The PDK used here is ASAP7 with modified .lib files: the timing, capacitance and power values were changed, while the .lef, .gds and wire RC files are unchanged. All results below are for the modified .lib, and differ from what the original PDK gives.

`src/rtl/alu_datapath.sv`:
```
// alu_datapath: 8-bit ALU datapath steered by a one-hot control word.
// Supports add/sub, Booth radix-2 signed multiply and non-restoring
// unsigned divide. Each control bit is one micro-operation. Status flags
// go back to the control unit, and results leave on outbus with a strobe.
module alu_datapath #(
  parameter int W = 8
) (
  input  logic          clk,
  input  logic          rst,
  input  logic [12:0]   c,
  input  logic [W-1:0]  inbus,
  output logic          q_0,
  output logic          q_min1,
  output logic          sign,
  output logic          cnt7,
  output logic [W-1:0]  outbus,
  output logic          out_valid
);

  localparam int CW = $clog2(W);

  localparam logic [1:0] OP_ADD = 2'd0;
  localparam logic [1:0] OP_MUL = 2'd1;
  localparam logic [1:0] OP_DIV = 2'd2;

  logic [W:0]    a;
  logic [W-1:0]  q;
  logic          qm1;
  logic [W:0]    m;
  logic [CW-1:0] cnt;
  logic          s;
  logic [1:0]    op;

  logic          load_sel;
  logic          alu_sel;
  logic          step_sel;
  logic          out_sel;
  logic          cnt_last;
  logic [W:0]    addend;
  logic [W:0]    alu_sum;
  logic [W:0]    corr_sum;

  // Resolve illegal combinations: loads beat c4, c4 beats the step ops, and outputs come last.
  always_comb begin
    load_sel = |c[3:0];
    alu_sel  = ~load_sel & c[4];
    step_sel = ~load_sel & ~c[4] & (|c[10:6]);
    out_sel  = ~load_sel & ~c[4] & ~(|c[10:6]) & (|c[12:11]);
  end

  // The 9-bit adder: c5 turns it into A - M through two's complement of M.
  always_comb begin
    addend   = c[5] ? ~m : m;
    alu_sum  = a + addend + {{W{1'b0}}, c[5]};
    corr_sum = a + m;
    cnt_last = (cnt == CW'(W - 1));
  end

  // Datapath registers. Each control bit performs one micro-operation.
  always_ff @(posedge clk or negedge rst) begin
    if (!rst) begin
      a   <= '0;
      q   <= '0;
      qm1 <= 1'b0;
      m   <= '0;
      cnt <= '0;
      s   <= 1'b0;
      op  <= OP_ADD;
    end else if (load_sel) begin
      if (c[0]) begin
        a  <= {inbus[W-1], inbus};
        op <= OP_ADD;
        s  <= 1'b0;
      end else if (c[1]) begin
        a   <= '0;
        q   <= inbus;
        qm1 <= 1'b0;
        op  <= OP_MUL;
        s   <= 1'b0;
      end else if (c[2]) begin
        a  <= {{W{1'b0}}, inbus[W-1]};
        q  <= {inbus[W-2:0], 1'b0};
        op <= OP_DIV;
        s  <= 1'b0;
      end else begin
        cnt <= '0;
        m   <= (op == OP_DIV) ? {1'b0, inbus} : {inbus[W-1], inbus};
      end
    end else if (alu_sel) begin
      a <= alu_sum;
    end else if (step_sel) begin
      if (c[6]) begin
        q[0] <= ~a[W];
        s    <= a[W];
      end else if (c[7]) begin
        {a, q, qm1} <= {a[W], a, q};
      end else if (c[8]) begin
        if (cnt_last) begin
          cnt <= '0;
        end else begin
          {a, q} <= {a[W-1:0], q, 1'b0};
          cnt    <= cnt + 1'b1;
        end
      end else if (c[9]) begin
        cnt <= cnt + 1'b1;
      end else begin
        a <= corr_sum;
      end
    end
  end

  // Result port. c11 gives the primary result and c12 gives the high byte or remainder.
  always_ff @(posedge clk or negedge rst) begin
    if (!rst) begin
      outbus    <= '0;
      out_valid <= 1'b0;
    end else if (out_sel) begin
      out_valid <= 1'b1;
      if (c[11] && (op != OP_ADD)) begin
        outbus <= q;
      end else begin
        outbus <= a[W-1:0];
      end
    end else begin
      out_valid <= 1'b0;
    end
  end

  assign q_0    = q[0];
  assign q_min1 = qm1;
  assign sign   = s;
  assign cnt7   = cnt_last;

endmodule

```
`config.mk`:
```
export PLATFORM = asap7
export DESIGN_NAME = alu_datapath
export DESIGN_NICKNAME = d
export VERILOG_FILES = /design/src/rtl/alu_datapath.sv
export SDC_FILE = /design/constraint.sdc
export NUM_CORES = 1
export LEC_CHECK = 0
export ABC_AREA = 1
export BC_NLDM_LIB_FILES = /design/modified/asap7sc7p5t_AO_RVT_FF_nldm_211120.lib /design/modified/asap7sc7p5t_INVBUF_RVT_FF_nldm_220122.lib /design/modified/asap7sc7p5t_OA_RVT_FF_nldm_211120.lib /design/modified/asap7sc7p5t_SIMPLE_RVT_FF_nldm_211120.lib /design/modified/asap7sc7p5t_SEQ_RVT_FF_nldm_220123.lib
export BUFFER_PORTS_ARGS = -buffer_cell BUFx2_ASAP7_75t_R
export CORE_MARGIN = 0.5
export CORE_UTILIZATION = 64
export CORNER = BC
export CTS_CLUSTER_SIZE = 28
export DETAILED_ROUTE_END_ITERATION = 12
export GPL_TIMING_DRIVEN = 1
export PLACE_DENSITY = 0.86
export SLEW_MARGIN = 10
export SYNTH_ARGS = -nofsm -noshare
export SYNTH_HDL_FRONTEND = slang
export SYNTH_SLANG_ARGS = --single-unit
```
`constraint.sdc`:
```
# times in ps, capacitances in fF
create_clock -name clk -period 310 [get_ports clk]
set_input_delay 31 -clock clk [delete_from_list [all_inputs] [get_ports clk]]
set_output_delay 31 -clock clk [all_outputs]
set_load 5 [all_outputs]
```
`asap7_excerpts/config.mk`:
```
# Excerpt of asap7/config.mk
# The design's config.mk overrides what is set with ?=.
export DONT_USE_CELLS          = *x1p*_ASAP7* *xp*_ASAP7*
export DONT_USE_CELLS          += SDF* ICG*
export MIN_ROUTING_LAYER       ?= M2
export MIN_CLK_ROUTING_LAYER   ?= M4
export MAX_ROUTING_LAYER       ?= M7
```
`asap7_excerpts/tech.lef`:
```
# Excerpt of asap7/lef/asap7_tech_1x_201209.lef
LAYER M2
  TYPE ROUTING ;
  DIRECTION HORIZONTAL ;
  WIDTH 0.018 ;
  PITCH 0.045 0.036 ;
END M2
LAYER M3
  TYPE ROUTING ;
  DIRECTION VERTICAL ;
  PITCH 0.036 ;
  WIDTH 0.018 ;
END M3
LAYER M4
  TYPE ROUTING ;
  DIRECTION HORIZONTAL ;
  PITCH 0.048 ;
  WIDTH 0.024 ;
END M4
LAYER M5
  TYPE ROUTING ;
  DIRECTION VERTICAL ;
  PITCH 0.048 ;
  WIDTH 0.024 ;
END M5
LAYER M6
  TYPE ROUTING ;
  DIRECTION HORIZONTAL ;
  PITCH 0.064 ;
  WIDTH 0.032 ;
END M6
LAYER M7
  TYPE ROUTING ;
  DIRECTION VERTICAL ;
  PITCH 0.064 ;
  WIDTH 0.032 ;
  TYPE ROUTING ;
  DIRECTION VERTICAL ;
END M7
# Excerpt of asap7/lef/asap7sc7p5t_28_R_1x_220121a.lef
SITE asap7sc7p5t
  CLASS CORE ;
  SIZE 0.054 BY 0.270 ;
END asap7sc7p5t
```
`asap7_excerpts/setRC.tcl`:
```
# Excerpt of asap7/setRC.tcl
# Resistance in kohm and capacitance in fF, per um of wire. Final timing uses extracted values instead.
set_layer_rc -layer M2 -resistance 4.62311E-02 -capacitance 1.84542E-01
set_layer_rc -layer M3 -resistance 3.63251E-02 -capacitance 1.53955E-01
set_layer_rc -layer M4 -resistance 2.03083E-02 -capacitance 1.89434E-01
set_layer_rc -layer M5 -resistance 1.93005E-02 -capacitance 1.71593E-01
set_layer_rc -layer M6 -resistance 1.18619E-02 -capacitance 1.76146E-01
set_layer_rc -layer M7 -resistance 1.25311E-02 -capacitance 1.47030E-01
set_wire_rc -signal -resistance 3.23151E-02 -capacitance 1.73323E-01
set_wire_rc -clock -resistance 5.13971E-02 -capacitance 1.44549E-01
```
`asap7_excerpts/modified/cells.lib`:
```
/* Modified .lib (not the original ASAP7 values) */
/* An excerpt, not the whole library; the values are the modified ones that the flow read. Cells:
   for some kinds of gate, the type with the most instances after synthesis (run 1). Some cells of
   the worst setup path after synthesis (run 1) are included. Some of that path's arcs have their
   delay table, with only the index points near the path's slews and loads. Where several tables fit
   an arc's edges, the slowest sets its delay; tables that set no delay on this path are left out.
   The other tables are samples, cut to their first index points. Units and nominal conditions, the
   same in each file, are given once. Other cells, attributes and tables are omitted. */
/* /design/modified/asap7sc7p5t_AO_RVT_FF_nldm_211120.lib (modified) */
library (asap7sc7p5t_AO_RVT_FF_nldm_211120) {
  delay_model : table_lookup;
  capacitive_load_unit (1,ff);
  leakage_power_unit : "1pW";
  time_unit : "1ps";
  voltage_unit : "1V";
  input_threshold_pct_fall : 50;
  input_threshold_pct_rise : 50;
  nom_voltage : 0.77;
  output_threshold_pct_fall : 50;
  output_threshold_pct_rise : 50;
  slew_lower_threshold_pct_fall : 10;
  slew_lower_threshold_pct_rise : 10;
  slew_upper_threshold_pct_fall : 90;
  slew_upper_threshold_pct_rise : 90;
  lu_table_template (delay_template_7x7_x1) {
    variable_1 : input_net_transition;
    variable_2 : total_output_net_capacitance;
  }
  cell (AO21x1_ASAP7_75t_R) {
    area : 0.08748;
    leakage_power () {
      value : 115.641;
    }
    pin (Y) {
      direction : output;
      function : "(A1 * A2) + (B)";
      timing () {
        related_pin : "A1";
        timing_sense : positive_unate;
        timing_type : combinational;
        cell_rise (delay_template_7x7_x1) {
          index_1 ("5, 10, 20");
          index_2 ("0.72, 1.44, 2.88");
          values ( \
            "10.9519, 12.9723, 16.5911", \
            "11.7317, 13.7554, 17.3694", \
            "13.0228, 15.0835, 18.736" \
          );
        }
      }
    }
    pin (A1) {
      direction : input;
      capacitance : 0.564207;
      rise_capacitance : 0.564207;
      fall_capacitance : 0.556553;
    }
    pin (A2) {
      direction : input;
      capacitance : 0.577097;
      rise_capacitance : 0.577097;
      fall_capacitance : 0.576941;
    }
    pin (B) {
      direction : input;
      capacitance : 0.577361;
      rise_capacitance : 0.570404;
      fall_capacitance : 0.577361;
    }
  }
}
/* /design/modified/asap7sc7p5t_INVBUF_RVT_FF_nldm_220122.lib (modified) */
library (asap7sc7p5t_INVBUF_RVT_FF_nldm_211120) {
  lu_table_template (delay_template_7x7_x1) {
    variable_1 : input_net_transition;
    variable_2 : total_output_net_capacitance;
  }
  cell (BUFx2_ASAP7_75t_R) {
    area : 0.0729;
    leakage_power () {
      value : 65.2339;
    }
    pin (Y) {
      direction : output;
      function : "A";
    }
    pin (A) {
      direction : input;
      capacitance : 0.502027;
      rise_capacitance : 0.502027;
      fall_capacitance : 0.501734;
    }
  }
  cell (BUFx4f_ASAP7_75t_R) {
    area : 0.11664;
    pin (Y) {
      direction : output;
      function : "A";
      timing () {
        related_pin : "A";
        timing_sense : positive_unate;
        timing_type : combinational;
        cell_rise (delay_template_7x7_x1) {
          index_1 ("5, 10");
          index_2 ("5.76, 11.52");
          values ( \
            "13.9415, 17.8218", \
            "15.3624, 19.2712" \
          );
        }
      }
    }
    pin (A) {
      direction : input;
      capacitance : 0.948256;
      rise_capacitance : 0.948256;
      fall_capacitance : 0.947769;
    }
  }
  cell (INVx1_ASAP7_75t_R) {
    area : 0.04374;
    leakage_power () {
      value : 24.136;
    }
    pin (Y) {
      direction : output;
      function : "!A";
      timing () {
        related_pin : "A";
        timing_sense : negative_unate;
        timing_type : combinational;
        cell_fall (delay_template_7x7_x1) {
          index_1 ("20, 40, 80");
          index_2 ("1.44, 2.88, 5.76");
          values ( \
            "7.11214, 10.0512, 14.8744", \
            "9.11169, 13.086, 19.0749", \
            "11.5675, 16.8147, 24.9388" \
          );
        }
      }
    }
    pin (A) {
      direction : input;
      capacitance : 0.492276;
      rise_capacitance : 0.492248;
      fall_capacitance : 0.492276;
    }
  }
}
/* /design/modified/asap7sc7p5t_OA_RVT_FF_nldm_211120.lib (modified) */
library (asap7sc7p5t_OA_RVT_FF_nldm_211120) {
  lu_table_template (delay_template_7x7_x1) {
    variable_1 : input_net_transition;
    variable_2 : total_output_net_capacitance;
  }
  power_lut_template (power_template_7x7_x1) {
    variable_1 : input_transition_time;
    variable_2 : total_output_net_capacitance;
  }
  cell (OA21x2_ASAP7_75t_R) {
    area : 0.10206;
    pin (Y) {
      direction : output;
      function : "(A1 * B) + (A2 * B)";
      timing () {
        related_pin : "A1";
        timing_sense : positive_unate;
        timing_type : combinational;
        cell_fall (delay_template_7x7_x1) {
          index_1 ("5, 10, 20");
          index_2 ("1.44, 2.88, 5.76");
          values ( \
            "11.7223, 13.4373, 16.2788", \
            "12.4584, 14.1699, 17.0131", \
            "13.9757, 15.682, 18.5044" \
          );
        }
      }
    }
    pin (A1) {
      direction : input;
      capacitance : 0.469951;
      rise_capacitance : 0.463691;
      fall_capacitance : 0.469951;
    }
    pin (A2) {
      direction : input;
      capacitance : 0.492852;
      rise_capacitance : 0.492852;
      fall_capacitance : 0.4928;
    }
    pin (B) {
      direction : input;
      capacitance : 0.483604;
      rise_capacitance : 0.483604;
      fall_capacitance : 0.478232;
    }
  }
  cell (OAI21x1_ASAP7_75t_R) {
    area : 0.11664;
    leakage_power () {
      value : 65.018;
    }
    pin (Y) {
      direction : output;
      function : "(!A1 * !A2) + (!B)";
      internal_power () {
        related_pin : "B";
        when : "(!A1 * A2)";
        rise_power (power_template_7x7_x1) {
          index_1 ("5, 10, 20");
          index_2 ("0.72, 1.44, 2.88");
          values ( \
            "0.291415, 0.29705, 0.304887", \
            "0.284664, 0.288064, 0.295249", \
            "0.284745, 0.287325, 0.290014" \
          );
        }
      }
    }
    pin (A1) {
      direction : input;
      capacitance : 0.9418;
      rise_capacitance : 0.9418;
      fall_capacitance : 0.930939;
    }
    pin (A2) {
      direction : input;
      capacitance : 0.819979;
      rise_capacitance : 0.818984;
      fall_capacitance : 0.819979;
    }
    pin (B) {
      direction : input;
      capacitance : 1.04796;
      rise_capacitance : 1.04749;
      fall_capacitance : 1.04796;
    }
  }
}
/* /design/modified/asap7sc7p5t_SIMPLE_RVT_FF_nldm_211120.lib (modified) */
library (asap7sc7p5t_SIMPLE_RVT_FF_nldm_250407) {
  lu_table_template (delay_template_7x7) {
    variable_1 : input_net_transition;
    variable_2 : total_output_net_capacitance;
  }
  power_lut_template (power_template_7x7) {
    variable_1 : input_transition_time;
    variable_2 : total_output_net_capacitance;
  }
  cell (AND2x2_ASAP7_75t_R) {
    area : 0.08748;
    cell_leakage_power : 109.667;
    leakage_power () {
      value : 109.667;
    }
    pin (Y) {
      direction : output;
      function : "(A * B)";
      timing () {
        related_pin : "A";
        timing_sense : positive_unate;
        timing_type : combinational;
        cell_rise (delay_template_7x7) {
          index_1 ("5, 10, 20");
          index_2 ("1.44, 2.88");
          values ( \
            "14.8064, 17.3417", \
            "15.7947, 18.3276", \
            "17.5584, 20.1048" \
          );
        }
      }
    }
    pin (A) {
      direction : input;
      capacitance : 0.52594;
      rise_capacitance : 0.52594;
      fall_capacitance : 0.515439;
    }
    pin (B) {
      direction : input;
      capacitance : 0.53662;
      rise_capacitance : 0.535809;
      fall_capacitance : 0.53662;
    }
  }
  cell (FAx1_ASAP7_75t_R) {
    area : 0.20412;
    cell_leakage_power : 205.056;
    leakage_power () {
      value : 205.056;
    }
    pin (CON) {
      direction : output;
      function : "(!A * !B) + (!A * !CI) + (!B * !CI)";
      timing () {
        related_pin : "CI";
        timing_sense : negative_unate;
        timing_type : combinational;
        when : "(!A * B)";
        cell_rise (delay_template_7x7) {
          index_1 ("5, 10, 20, 40");
          index_2 ("1.44, 2.88");
          values ( \
            "14.7534, 21.189", \
            "15.9864, 22.4681", \
            "18.5909, 25.0794", \
            "23.6025, 30.4768" \
          );
        }
      }
    }
    pin (SN) {
      direction : output;
      function : "(A * B * !CI) + (A * !B * CI) + (!A * B * CI) + (!A * !B * !CI)";
    }
    pin (A) {
      direction : input;
      capacitance : 1.369;
      rise_capacitance : 1.369;
      fall_capacitance : 1.36774;
    }
    pin (B) {
      direction : input;
      capacitance : 1.50213;
      rise_capacitance : 1.49994;
      fall_capacitance : 1.50213;
    }
    pin (CI) {
      direction : input;
      capacitance : 1.10636;
      rise_capacitance : 1.10486;
      fall_capacitance : 1.10636;
    }
  }
  cell (NAND2x1_ASAP7_75t_R) {
    area : 0.08748;
    cell_leakage_power : 75.9437;
    leakage_power () {
      value : 75.9437;
    }
    pin (Y) {
      direction : output;
      function : "(!A) + (!B)";
      timing () {
        related_pin : "A";
        timing_sense : negative_unate;
        timing_type : combinational;
        cell_rise (delay_template_7x7) {
          index_1 ("5, 10, 20");
          index_2 ("0.72, 1.44, 2.88");
          values ( \
            "5.66111, 7.12276, 9.96399", \
            "6.85761, 8.32799, 11.1886", \
            "8.97484, 10.7244, 13.6977" \
          );
        }
      }
    }
    pin (A) {
      direction : input;
      capacitance : 0.992662;
      rise_capacitance : 0.992662;
      fall_capacitance : 0.961685;
    }
    pin (B) {
      direction : input;
      capacitance : 0.994106;
      rise_capacitance : 0.992625;
      fall_capacitance : 0.994106;
    }
  }
  cell (NOR2x1_ASAP7_75t_R) {
    area : 0.08748;
    cell_leakage_power : 40.3682;
    leakage_power () {
      value : 40.3682;
    }
    pin (Y) {
      direction : output;
      function : "(!A * !B)";
      timing () {
        related_pin : "A";
        timing_sense : negative_unate;
        timing_type : combinational;
        cell_fall (delay_template_7x7) {
          index_1 ("5, 10");
          index_2 ("0.72, 1.44, 2.88");
          values ( \
            "4.24959, 5.33806, 7.43858", \
            "5.1695, 6.26873, 8.38177" \
          );
        }
      }
      internal_power () {
        related_pin : "B";
        rise_power (power_template_7x7) {
          index_1 ("5, 10, 20");
          index_2 ("0.72, 1.44, 2.88");
          values ( \
            "0.536155, 0.548545, 0.558511", \
            "0.522379, 0.532654, 0.546196", \
            "0.519944, 0.525158, 0.533794" \
          );
        }
      }
    }
    pin (A) {
      direction : input;
      capacitance : 0.81708;
      rise_capacitance : 0.789563;
      fall_capacitance : 0.81708;
    }
    pin (B) {
      direction : input;
      capacitance : 0.828143;
      rise_capacitance : 0.828143;
      fall_capacitance : 0.826673;
    }
  }
  cell (OR5x1_ASAP7_75t_R) {
    area : 0.11664;
    cell_leakage_power : 45.3764;
    leakage_power () {
      value : 45.3764;
    }
    pin (Y) {
      direction : output;
      function : "(A) + (B) + (C) + (D) + (E)";
      timing () {
        related_pin : "A";
        timing_sense : positive_unate;
        timing_type : combinational;
        cell_rise (delay_template_7x7) {
          index_1 ("5, 10, 20");
          index_2 ("0.72, 1.44, 2.88");
          values ( \
            "7.5102, 8.85201, 11.287", \
            "8.46186, 9.80349, 12.2443", \
            "10.0361, 11.3921, 13.8427" \
          );
        }
      }
    }
    pin (A) {
      direction : input;
      capacitance : 0.385791;
      rise_capacitance : 0.385791;
      fall_capacitance : 0.384496;
    }
    pin (B) {
      direction : input;
      capacitance : 0.355285;
      rise_capacitance : 0.347537;
      fall_capacitance : 0.355285;
    }
    pin (C) {
      direction : input;
      capacitance : 0.353922;
      rise_capacitance : 0.345798;
      fall_capacitance : 0.353922;
    }
    pin (D) {
      direction : input;
      capacitance : 0.354198;
      rise_capacitance : 0.345443;
      fall_capacitance : 0.354198;
    }
    pin (E) {
      direction : input;
      capacitance : 0.381921;
      rise_capacitance : 0.372609;
      fall_capacitance : 0.381921;
    }
  }
  cell (TIEHIx1_ASAP7_75t_R) {
    area : 0.04374;
    cell_leakage_power : 1.03782;
    leakage_power () {
      value : 1.03782;
    }
    pin (H) {
      direction : output;
      function : "1";
    }
  }
  cell (XOR2x2_ASAP7_75t_R) {
    area : 0.16038;
    cell_leakage_power : 173.492;
    leakage_power () {
      value : 173.492;
    }
    pin (Y) {
      direction : output;
      function : "(A * !B) + (!A * B)";
      timing () {
        related_pin : "B";
        timing_sense : positive_unate;
        timing_type : combinational;
        when : "!A";
        cell_fall (delay_template_7x7) {
          index_1 ("5, 10, 20");
          index_2 ("1.44, 2.88");
          values ( \
            "10.698, 12.1669", \
            "11.3794, 12.8475", \
            "12.707, 14.1739" \
          );
        }
      }
      timing () {
        related_pin : "B";
        timing_sense : non_unate;
        timing_type : combinational;
        cell_fall (delay_template_7x7) {
          index_1 ("10, 20");
          index_2 ("1.44, 2.88, 5.76");
          values ( \
            "11.3794, 12.8475, 15.2628", \
            "12.707, 14.1739, 16.5893" \
          );
        }
      }
    }
    pin (A) {
      direction : input;
      capacitance : 0.896243;
      rise_capacitance : 0.826847;
      fall_capacitance : 0.896243;
    }
    pin (B) {
      direction : input;
      capacitance : 0.973566;
      rise_capacitance : 0.973566;
      fall_capacitance : 0.96768;
    }
  }
}
/* /design/modified/asap7sc7p5t_SEQ_RVT_FF_nldm_220123.lib (modified) */
library (asap7sc7p5t_SEQ_RVT_FF_nldm_220123) {
  lu_table_template (delay_template_7x7) {
    variable_1 : input_net_transition;
    variable_2 : total_output_net_capacitance;
  }
  power_lut_template (passive_power_template_7x1) {
    variable_1 : input_transition_time;
  }
  cell (DFFASRHQNx1_ASAP7_75t_R) {
    area : 0.37908;
    leakage_power () {
      value : 211.645;
    }
    pin (QN) {
      direction : output;
      function : "IQN";
      timing () {
        related_pin : "CLK";
        timing_sense : non_unate;
        timing_type : rising_edge;
        cell_rise (delay_template_7x7) {
          index_1 ("5, 10, 20");
          index_2 ("0.72, 1.44, 2.88");
          values ( \
            "29.9246, 32.7854, 37.5074", \
            "31.1518, 34.0208, 38.7451", \
            "33.3451, 36.2145, 40.9383" \
          );
        }
      }
    }
    pin (CLK) {
      direction : input;
      capacitance : 0.523278;
      rise_capacitance : 0.523278;
      fall_capacitance : 0.523076;
      internal_power () {
        when : "(!D * !RESETN * !SETN * !QN)";
        rise_power (passive_power_template_7x1) {
          index_1 ("5, 10");
          values ( \
            "0.324465, 0.31977" \
          );
        }
      }
    }
    pin (D) {
      direction : input;
      capacitance : 0.648366;
      rise_capacitance : 0.648366;
      fall_capacitance : 0.645331;
    }
    pin (RESETN) {
      direction : input;
      capacitance : 0.835025;
      rise_capacitance : 0.835025;
      fall_capacitance : 0.832315;
    }
    pin (SETN) {
      direction : input;
      capacitance : 1.21104;
      rise_capacitance : 1.20859;
      fall_capacitance : 1.21104;
    }
    ff (IQN,IQNN) {
      clear : "!SETN";
      clocked_on : "CLK";
      next_state : "!D";
      preset : "!RESETN";
    }
  }
}
```
# results with the modified .lib
# Word level (Yosys, flattened, before mapping)
# Index checks and enable logic that the tools add are counted.
# totals
ff_bits	42
elab_cells	123
out_inout_bits	13
inputBits	23
# classes
add_sub_neg	4
n_reduce_logical	22
eq_ne	19
n_bitwise	13
mux	54
# ops
cell	n
9-bit two-way mux	13
8-bit two-way mux	10
3-bit two-way mux	11
9-bit adder	2
6-bit AND reduction	3
1-bit two-way mux	16
3-bit nonzero test	4
2-bit != test, second input constant	5
5-bit by 3-bit != test with 1-bit output, second input constant	2
9-bit by 1-bit adder with 9-bit output	1
9-bit NOT	1
4-bit by 2-bit != test with 1-bit output, second input constant	2
4-bit AND reduction	2
8-bit AND reduction	1
2-bit nonzero test	4
7-bit two-way mux	1
1-bit NOT	7
7-bit AND reduction	1
2-bit two-way mux	3
3-bit by 1-bit != test with 1-bit output, second input constant	2
1-bit bitwise AND	5
5-bit AND reduction	1
5-bit OR reduction	1
2-bit by 1-bit != test with 1-bit output, second input constant	2
12 further kinds	12

# Depth between registers and ports, before layout
# Gate-level depths: netlist (run 1).
# logic_depth
word_depth	8
ltp_mapped	14
mapped_depth_nobuf	14

# Worst setup path after synthesis (run 1)
# Ideal clock, no wire load.
# synth_timing
path_kind	input to register
from	input c[5]
to	register a[3]
slack_ps	156.3
required_ps	298.1
setup_time_ps	11.9
n_path_buf	1
arrival_ps	141.8
stages	11
cell_sequence	BUFx4f -> XOR2x2 -> FAx1 -> INVx1 -> FAx1 -> INVx1 -> XOR2x2 -> OA21x2 -> OAI21x1 -> NOR2x1 -> OAI21x1
# synth_between
elab_chain_len	5
# synth_lines
element	line	source
from (decl)	10	input logic [12:0] c,
9-bit two-way mux	53	addend = c[5] ? ~m : m;
9-bit adder	54	alu_sum = a + addend + {{W{1'b0}}, c[5]};
9-bit by 1-bit adder with 9-bit output *	54	
9-bit two-way mux *	89	end else if (alu_sel) begin
9-bit two-way mux *	69	end else if (load_sel) begin
to (signal assigned)	71	a <= {inbus[W-1], inbus};
to (signal assigned)	90	a <= alu_sum;
to (signal assigned)	96	{a, q, qm1} <= {a[W], a, q};
to (decl)	26	logic [W:0] a;
# Mark *: on every way between the ends. The rest lies on a longest branch, timed or not.
# A chain may end at the register's enable or synchronous reset.

# Worst setup path in the final report (run 1)
# layout_timing
from	register m[0]
to	register a[3]
# layout_between
elab_chain_len	8
elab_cells_between_ends	12
classes_between	3 x add/sub; 8 x mux; 1 x bitwise
# layout_lines
element	line	source
from (decl)	29	logic [W:0] m;
from (signal assigned)	87	m <= (op == OP_DIV) ? {1'b0, inbus} : {inbus[W-1], inbus};
branches (longest 6 deep; another with 9-bit adder)	--	
9-bit two-way mux *	89	
9-bit two-way mux *	69	
# Mark *: on every way between the ends. The select of a mux whose other input is x is not followed.

# The excerpt's cells in the synthesized netlist (run 1)
# synth_cell_usage
cell_type	n	area_um2
NOR2x1	138	12.072
INVx1	77	3.368
AO21x1	48	4.199
DFFASRHQNx1	42	15.921
OAI21x1	41	4.782
NAND2x1	38	3.324
XOR2x2	19	3.047
BUFx2	18	1.312
OA21x2	17	1.735
FAx1	3	0.612
OR5x1	3	0.350
BUFx4f	2	0.233
AND2x2	2	0.175
TIEHIx1	1	0.044
other types (17)	86	12.174
all cells	535	63.350

# Cell delays on the worst setup path before layout (run 1)
# Ideal clock, no wire load.
# synth_launch
path_kind	input to register
input_arrival_ps	31.0
# synth_path_arcs
cell_type	arc	edges	in_slew_ps	fanout	load_cap_fF	cell_delay_ps	out_arrival_ps
BUFx4f	A to Y	rise to rise	0.0	10	9.50	15.0	46.0
XOR2x2	B to Y	rise to fall	16.4	1	1.50	12.3	58.3
FAx1	B to CON	fall to rise	5.1	1	0.49	11.7	70.0
INVx1	A to Y	rise to fall	21.2	3	2.93	10.3	80.4
FAx1	CI to CON	fall to rise	13.1	2	1.48	17.0	97.4
INVx1	A to Y	rise to fall	28.2	2	1.99	9.2	106.6
XOR2x2	B to Y	fall to fall	11.3	1	0.47	10.6	117.1
OA21x2	A1 to Y	fall to fall	3.5	1	1.05	11.0	128.2
OAI21x1	B to Y	fall to rise	5.3	1	0.79	3.2	131.4
NOR2x1	A to Y	rise to fall	9.1	1	0.82	5.2	136.5
OAI21x1	A2 to Y	fall to rise	5.6	1	0.65	5.2	141.8
# synth_path_end
arrival_ps	141.8
required_ps	298.1
slack_ps	156.3

# results with the modified .lib
==> results.tsv, run 1 <==
stage	metric	value	unit
sta	setup TNS	0	ps
worst_setup_path	kind of end point of the critical path	flip-flop	
synth	Synth area leaders	DFFASRHQNx1 25%, NOR2x1 19%, OAI21x1 7.5%, AO21x1 6.6%, INVx1 5.3%	
sta	ratio of final minimum period to clock period	55.1	%
floorplanning	Die Wd	10.9	µm
global_routing	first-pass GRT wire length	1990	µm
global_routing	vias in the first global route	4285	
place	worst slack, placed	134	ps
synth	most common cell in the netlist	NOR2x1	
drt	M3 wire length	615	µm
layout	Multi-input gate area	41.2	µm²
drt	DR WL/cell	1.79	µm
synth	register area share after synthesis	25.1	%
synth	Avg Cell Area, Syn	0.118	µm²
floorplanning	# IOs	36	
drt	M2 WL	415	µm
synth	Post-synth ARST share	100	%
drt	1st-iter DRT viols	68	
worst_setup_path	worst reg2reg setup slack	139	ps
cts	Clock Pin Slew Worst Setup and Hold Paths	33	ps
worst_setup_path	cell family with most CP delay	flip-flops	
sta	fin crit period	171	ps
cts	CTS tree	done	
layout	number of nets in the layout	618	
layout	# fillers	509	
sta	Hold Vio Cnt, Final	0	
worst_setup_path	worst path cell trace	NOR2x1 -> AOI21x1 -> FAx1 -> INVx1 -> FAx1 -> INVx1 -> XOR2x2 -> OA21x2 -> OAI21x1 -> NOR2x1 -> OAI21x1	
cts	CTS buffer count	5	
drt	DR pass1 iterations	4	
cts	setup repair bufs after CTS	0	
layout	Layout area overhead	7.92	%
sta	worst slew pin tran	138	ps
power_and_ir_drop	VDD IR max	2750	µV
floorplanning	Die Span Y	10.9	µm
synth	mapped cell area	63.4	µm²
place	Post-DP HPWL	950	µm
synth	Synth cell types	31	
synth	yosys warns	1	
synth	Post-Syn Instances	535	
layout	cell area after layout	68.4	µm²
sta	RSZ-0062 raised after global routing	false	
synth	Post-synth top cells	138 x NOR2x1, 77 x INVx1, 48 x AO21x1, 42 x DFFASRHQNx1, 41 x OAI21x1	
drt	M4 WL	139	µm
sta	Final Max Tran Viols	0	
layout	ratio of cells with drive above 1 in the final layout	20.6	%
power_and_ir_drop	post-layout power	0.706	mW
worst_setup_path	kind of critical path	flip-flop to flip-flop	
global_routing	GRT Resource Usage Total	12.8	%
layout	fin util	71.2	%
cts	Post-CTS Resized	0	
drt	Via density	6.66	
worst_setup_path	Max FO, Critical Path	4	
floorplanning	Die ar.	120	µm²
layout	Non-Filler Instances	665	
power_and_ir_drop	Pwr Density	10300	nW/µm²
outcome	outcome	finished clean	
cts	H-tree depth	2	
floorplanning	starting density of the core	66.0	%
sta	final setup fails	0	
floorplanning	FP Rows	36	
worst_setup_path	slowest stage delay, CP	49	ps
worst_setup_path	Startpoint Class	flip-flop	
power_and_ir_drop	leakage power	35.0	nW
worst_setup_path	crit path buf inv count	2	
cts	hold_buf cts	0	
worst_setup_path	Crit-path slowest cell	DFFASRHQNx1	
drt	vias	4430	
sta	FMAX	5850	MHz
layout	register area	15.9	µm²
place	RePlAce Congestion	0.589	
drt	DRC	0	
worst_setup_path	Critical Path RT	341	ps
flow_run	Max Cap Viol	0	
global_routing	GRT Residual Overflow	0	
place	Post-Place Cell Area	67.3	µm²
sta	Slew Limit Headroom	56.9	%
place	Cells after DPL	656	
synth	cell accounting for the most synthesized area	DFFASRHQNx1	
sta	Hold WS	1.17	ps
place	number of I/O port buffers	35	
cts	CTS root buf	BUFx2	
sta	final worst setup slack	139	ps
floorplanning	Core ar.	96.1	µm²
global_routing	largest net degree at the start of global routing	43	
worst_setup_path	WP data arrival	201	ps
synth	Yosys top cell area share	25.1	%
sta	skew final	4.41	ps
worst_hold_path	min-delay worst type	input pin to flip-flop	
drt	post-route ant nets	0	
cts	CTS max path bufs	2	
cts	CTS sink count	42	
synth	Yosys reg bits	42	
synth	Primary FF master, synth	DFFASRHQNx1	
layout	Diodes inserted	0	
cts	Skew-Pair Late Insertion Delay	41	ps
drt	drt total wl	1190	µm
## final cells by class
| type | count | share of cell area, % |
|---|---|---|
| Multi-Input combinational cell | 383 | 60.2 |
| Sequential cell | 42 | 23.3 |
| Inverter | 82 | 5.48 |
| Timing Repair Buffer | 36 | 3.84 |
| Tap cell | 72 | 3.07 |
| Tie cell | 42 | 2.69 |
| Clock inverter | 3 | 0.853 |
| Clock buffer | 5 | 0.533 |
## cell families (layout without fill, tap and decap cells)
| kind of cell | Yosys count | after routing | share of synthesized area (%) |
|---|---|---|---|
| flip-flops | 42 | 42 | 25.1 |
| adder cells (fa/ha/maj) | 3 | 3 | 0.967 |
| AND/OR/NAND/NOR | 220 | 220 | 34.3 |
| AO/OA/AOI/OAI | 126 | 126 | 21.1 |
| buffers and inverters | 109 | 126 | 9.78 |
| other | 1 | 42 | 0.0690 |
| XOR/XNOR | 34 | 34 | 8.61 |
## flip-flops by register name, indices dropped and copies added (netlist names)
| register | flops |
|---|---|
| out_valid | 1 |
| q | 8 |
| sign | 1 |
| cnt | 3 |
| m | 9 |
| a | 9 |
| outbus | 8 |
| q_min1 | 1 |
| op | 2 |
## worst register-to-register path: cells and delay by family (launching register included)
family          cells  stage delay (ps)
xor+xnor            1               11
fa+ha+maj           2               31
compound gates      4               29
buf+inv             2               22
flops               1               49
simple gates        2               19
## worst paths after layout
kind,from,endpoint,depth (start not counted)
setup reg to reg,m[0],a[3],11
hold / removal,inbus[4],m[4],2
min in group asynchronous,rst,m[3],1
hold reg to reg,cnt[1],cnt[1],1
max in group asynchronous,rst,sign,1
setup / recovery,m[0],a[3],11
## cell usage in the layout, fill, tap and decap left out, drive strengths merged, types with 17 or more instances in the layout
cell type,n
NAND2,42
OA21,17
TIEHI,42
OAI21,41
AO21,48
NOR2,149
XOR2,19
INV,84
NOR3,21
BUF,41
DFFASRHQN,42
## where the power goes
part	switching [mW]	total, mW	internal (mW)
sequential	0.0386	0.211	0.172
clock	0.0815	0.114	0.0324
combinational	0.196	0.381	0.184
total	0.316	0.706	0.389
## routing by layer
metal  GRT usage (%)  share of wire (%)
M2              30.6                 35
M4              2.56                 12
M5              1.90                1.3
M3              26.6                 52
M6             0.440               0.34
M7                 0                  0
No activity file was read; power rests on OpenSTA's default activity.
==> run 2: changes to the inputs <==
CORE_UTILIZATION = 56   (was 64)
PLACE_DENSITY = 0.8   (was 0.86)
clock period = 140 ps   (was 310 ps; I/O delays follow)
# results with the modified .lib
==> run 2 against run 1 <==
Effect of this change: the run now ends with negative setup slack unresolved; final cell count is 12% higher; register-to-register slack lost 160 ps; flip-flop and latch count did not move; worst setup slack worse by 160 ps; highest routed layer is now M5.
==> results.tsv, run 2 (synthesized netlist as in run 1, its figures left out) <==
stage	metric	value	unit	change
cts	Post-CTS Resized	0		unchanged
place	number of I/O port buffers	35		unchanged
worst_setup_path	Reg-to-Reg End	a[1]		
worst_setup_path	worst path cell trace	NOR2x1 -> BUFx3 -> FAx1 -> OAI21x1 -> AO21x1 -> OAI21x1 -> OA211x2 -> OAI21x1		
power_and_ir_drop	post-layout power	1.70	mW	+140%
place	Post-Place Cell Area	70.8	µm²	+5.2%
power_and_ir_drop	VDD IR max	8550	µV	+210%
place	Cells after DPL	698		+6.4%
cts	CTS tree	done		
layout	commonest non-fill, non-tap cell in the layout	NOR2x1		
worst_setup_path	crit path buf inv count	1		-1
floorplanning	Die ar.	135	µm²	+13%
place	worst slack, placed	-13.6	ps	-148 ps
drt	DR pass1 iterations	4		unchanged
flow_run	Max Cap Viol	0		unchanged
worst_setup_path	Setup crit start	m[0]		
global_routing	GRT Resource Usage Total	12.6	%	-0.12 points
worst_setup_path	slowest stage delay, CP	42	ps	-7 ps
layout	cell area after layout	74.5	µm²	+9.0%
power_and_ir_drop	leakage power	38.9	nW	+11%
sta	final setup fails	8		+8
layout	most frequent cells in the layout	138 x NOR2x1, 77 x INVx1, 74 x BUFx2		
sta	Hold Vio Cnt, Final	0		unchanged
global_routing	largest net degree at the start of global routing	18		-58%
sta	final worst setup slack	-17.1	ps	-156 ps
sta	setup TNS	-91.5	ps	-91.5 ps
sta	FMAX	6360	MHz	+8.8%
cts	CTS sink count	42		unchanged
sta	fin crit period	157	ps	-13.8 ps
power_and_ir_drop	Pwr Density	22900	nW/µm²	+120%
layout	# fillers	565		+11%
global_routing	GRT Residual Overflow	0		unchanged
floorplanning	FP Rows	39		+8.3%
worst_setup_path	worst reg2reg setup slack	-17	ps	-156 ps
sta	Final Max Tran Viols	0		unchanged
worst_setup_path	most used cell, CP	OAI21x1		
layout	Non-Filler Instances	743		+12%
layout	Largest regs	a: 9 flops, m: 9 flops		
worst_setup_path	Max FO, Critical Path	3		-1
drt	DR WL/cell	1.81	µm	+1.4%
sta	RSZ-0062 raised after global routing	true		
cts	CTS root buf	BUFx2		
layout	number of nets in the layout	690		+12%
cts	CTS buffer count	5		unchanged
sta	skew final	4.09	ps	-0.321 ps
floorplanning	starting density of the core	56.8	%	-9.1 points
place	Post-DP HPWL	1060	µm	+11%
cts	H-tree depth	2		unchanged
drt	post-route ant nets	0		unchanged
layout	Layout area overhead	17.6	%	
cts	CTS max path bufs	2		unchanged
layout	Diodes inserted	0		unchanged
worst_setup_path	Startpoint Class	flip-flop		
worst_setup_path	number of cells on the critical path	8		-3
sta	Slew Limit Headroom	85.4	%	+29 points
worst_hold_path	min-delay worst type	input pin to flip-flop		
global_routing	vias in the first global route	4672		+9.0%
drt	drt total wl	1350	µm	+13%
outcome	outcome	finished, violations left		
drt	DRC	0		unchanged
floorplanning	Core ar.	111	µm²	+16%
outcome	failing checks	negative setup slack		
floorplanning	Die Span Y	11.6	µm	+6.3%
cts	Clock Pin Slew Worst Setup and Hold Paths	31	ps	-2 ps
worst_setup_path	cell family with most CP delay	compound AO/OA/AOI/OAI gates		
worst_setup_path	kind of critical path	flip-flop to flip-flop		
worst_setup_path	kind of end point of the critical path	flip-flop		
worst_setup_path	Critical Path RT	170	ps	-170 ps
worst_setup_path	Crit-path slowest cell	DFFASRHQNx1		
worst_setup_path	Reg2Reg Depth	8		-3
floorplanning	Die Wd	11.6	µm	+6.3%
floorplanning	# IOs	36		unchanged
cts	Skew-Pair Late Insertion Delay	40	ps	about the same
global_routing	first-pass GRT wire length	2180	µm	+9.5%
sta	ratio of final minimum period to clock period	112	%	+57 points
drt	vias	4811		+8.6%
drt	1st-iter DRT viols	65		-4.4%
sta	worst slew pin tran	46.7	ps	-91.3 ps
place	RePlAce Congestion	0.574		-2.6%
worst_setup_path	CP endpoint	a[1]		
worst_setup_path	worst r2r src	m[0]		
worst_setup_path	WP data arrival	187	ps	-14 ps
drt	Via density	6.48		-2.8%
layout	ratio of cells with drive above 1 in the final layout	29.2	%	+8.6 points
[run 2: cell count changes in the layout (fill, tap and decap cells not counted), sizes merged]
cell | before | now
BUF | 41 | 114
CKINVDC | 1 | 0
[run 2: how the worst min path moves through the flow]
| stage | startpoint | to | slack [ps] | cells past startpoint |
|---|---|---|---|---|
| after floorplan | rst | a[0] | 0.3 | 0 |
| after global placement | rst | outbus[3] | 21 | 1 |
| after detailed placement | rst | outbus[3] | 22 | 1 |
| after CTS | inbus[2] | m[2] | 0.2 | 3 |
| after global routing | c[1] | op[0] | 0.6 | 5 |
| final | c[1] | op[0] | 3 | 5 |
[run 2: layout make-up]
class	count	area [µm²]	share of cell area [%]
multi-input cells	383	41.2	55.3
flip-flops and latches	42	15.9	21.4
repair buffers	108	8.62	11.6
inverters	82	3.75	5.03
well taps	78	2.27	3.05
tie cells	42	1.84	2.47
clock buffers	6	0.685	0.920
clock inverters	2	0.219	0.294
[run 2: routing by layer]
metal | global-route usage, % | vias up | routed length [µm]
M6 | 0 | 0 | 0
M1 | - | 1880 | -
M4 | 1.75 | 27 | 124
M3 | 28.5 | 294 | 734
M5 | 2.87 | 0 | 29
M7 | 0 | - | 0
M2 | 27.8 | 2610 | 459
[run 2: what timing repair did]
action / 4_1_cts / 5_1_grt
endpoints found under the hold margin: 35 / 1
hold buffers: 33 / 1
setup endpoints to repair: 8 / 9
pin swaps: 6 / 6
setup buffers: 2 / 1
[run 2: power breakdown]
part           internal [mW]  switching [mW]
Combinational          0.477           0.472
Clock                  0.129           0.175
Sequential             0.382          0.0679
[run 2: metrics by stage]
stage / util (%) / hold slack [ps]
after floorplan: - / 0.308
after global placement: 63.6 / 21.4
after detailed placement: 63.6 / 21.5
after CTS: 66.7 / 0.236
after global routing: 66.8 / 0.555
final: 66.8 / 2.56
[run 2: worst min-delay path: cells and delay by family]
kind	cells	cell delay [ps]
AOI/OAI and AO/OA	1	5
and+or+nand+nor	2	12
buffers and inverters	2	24
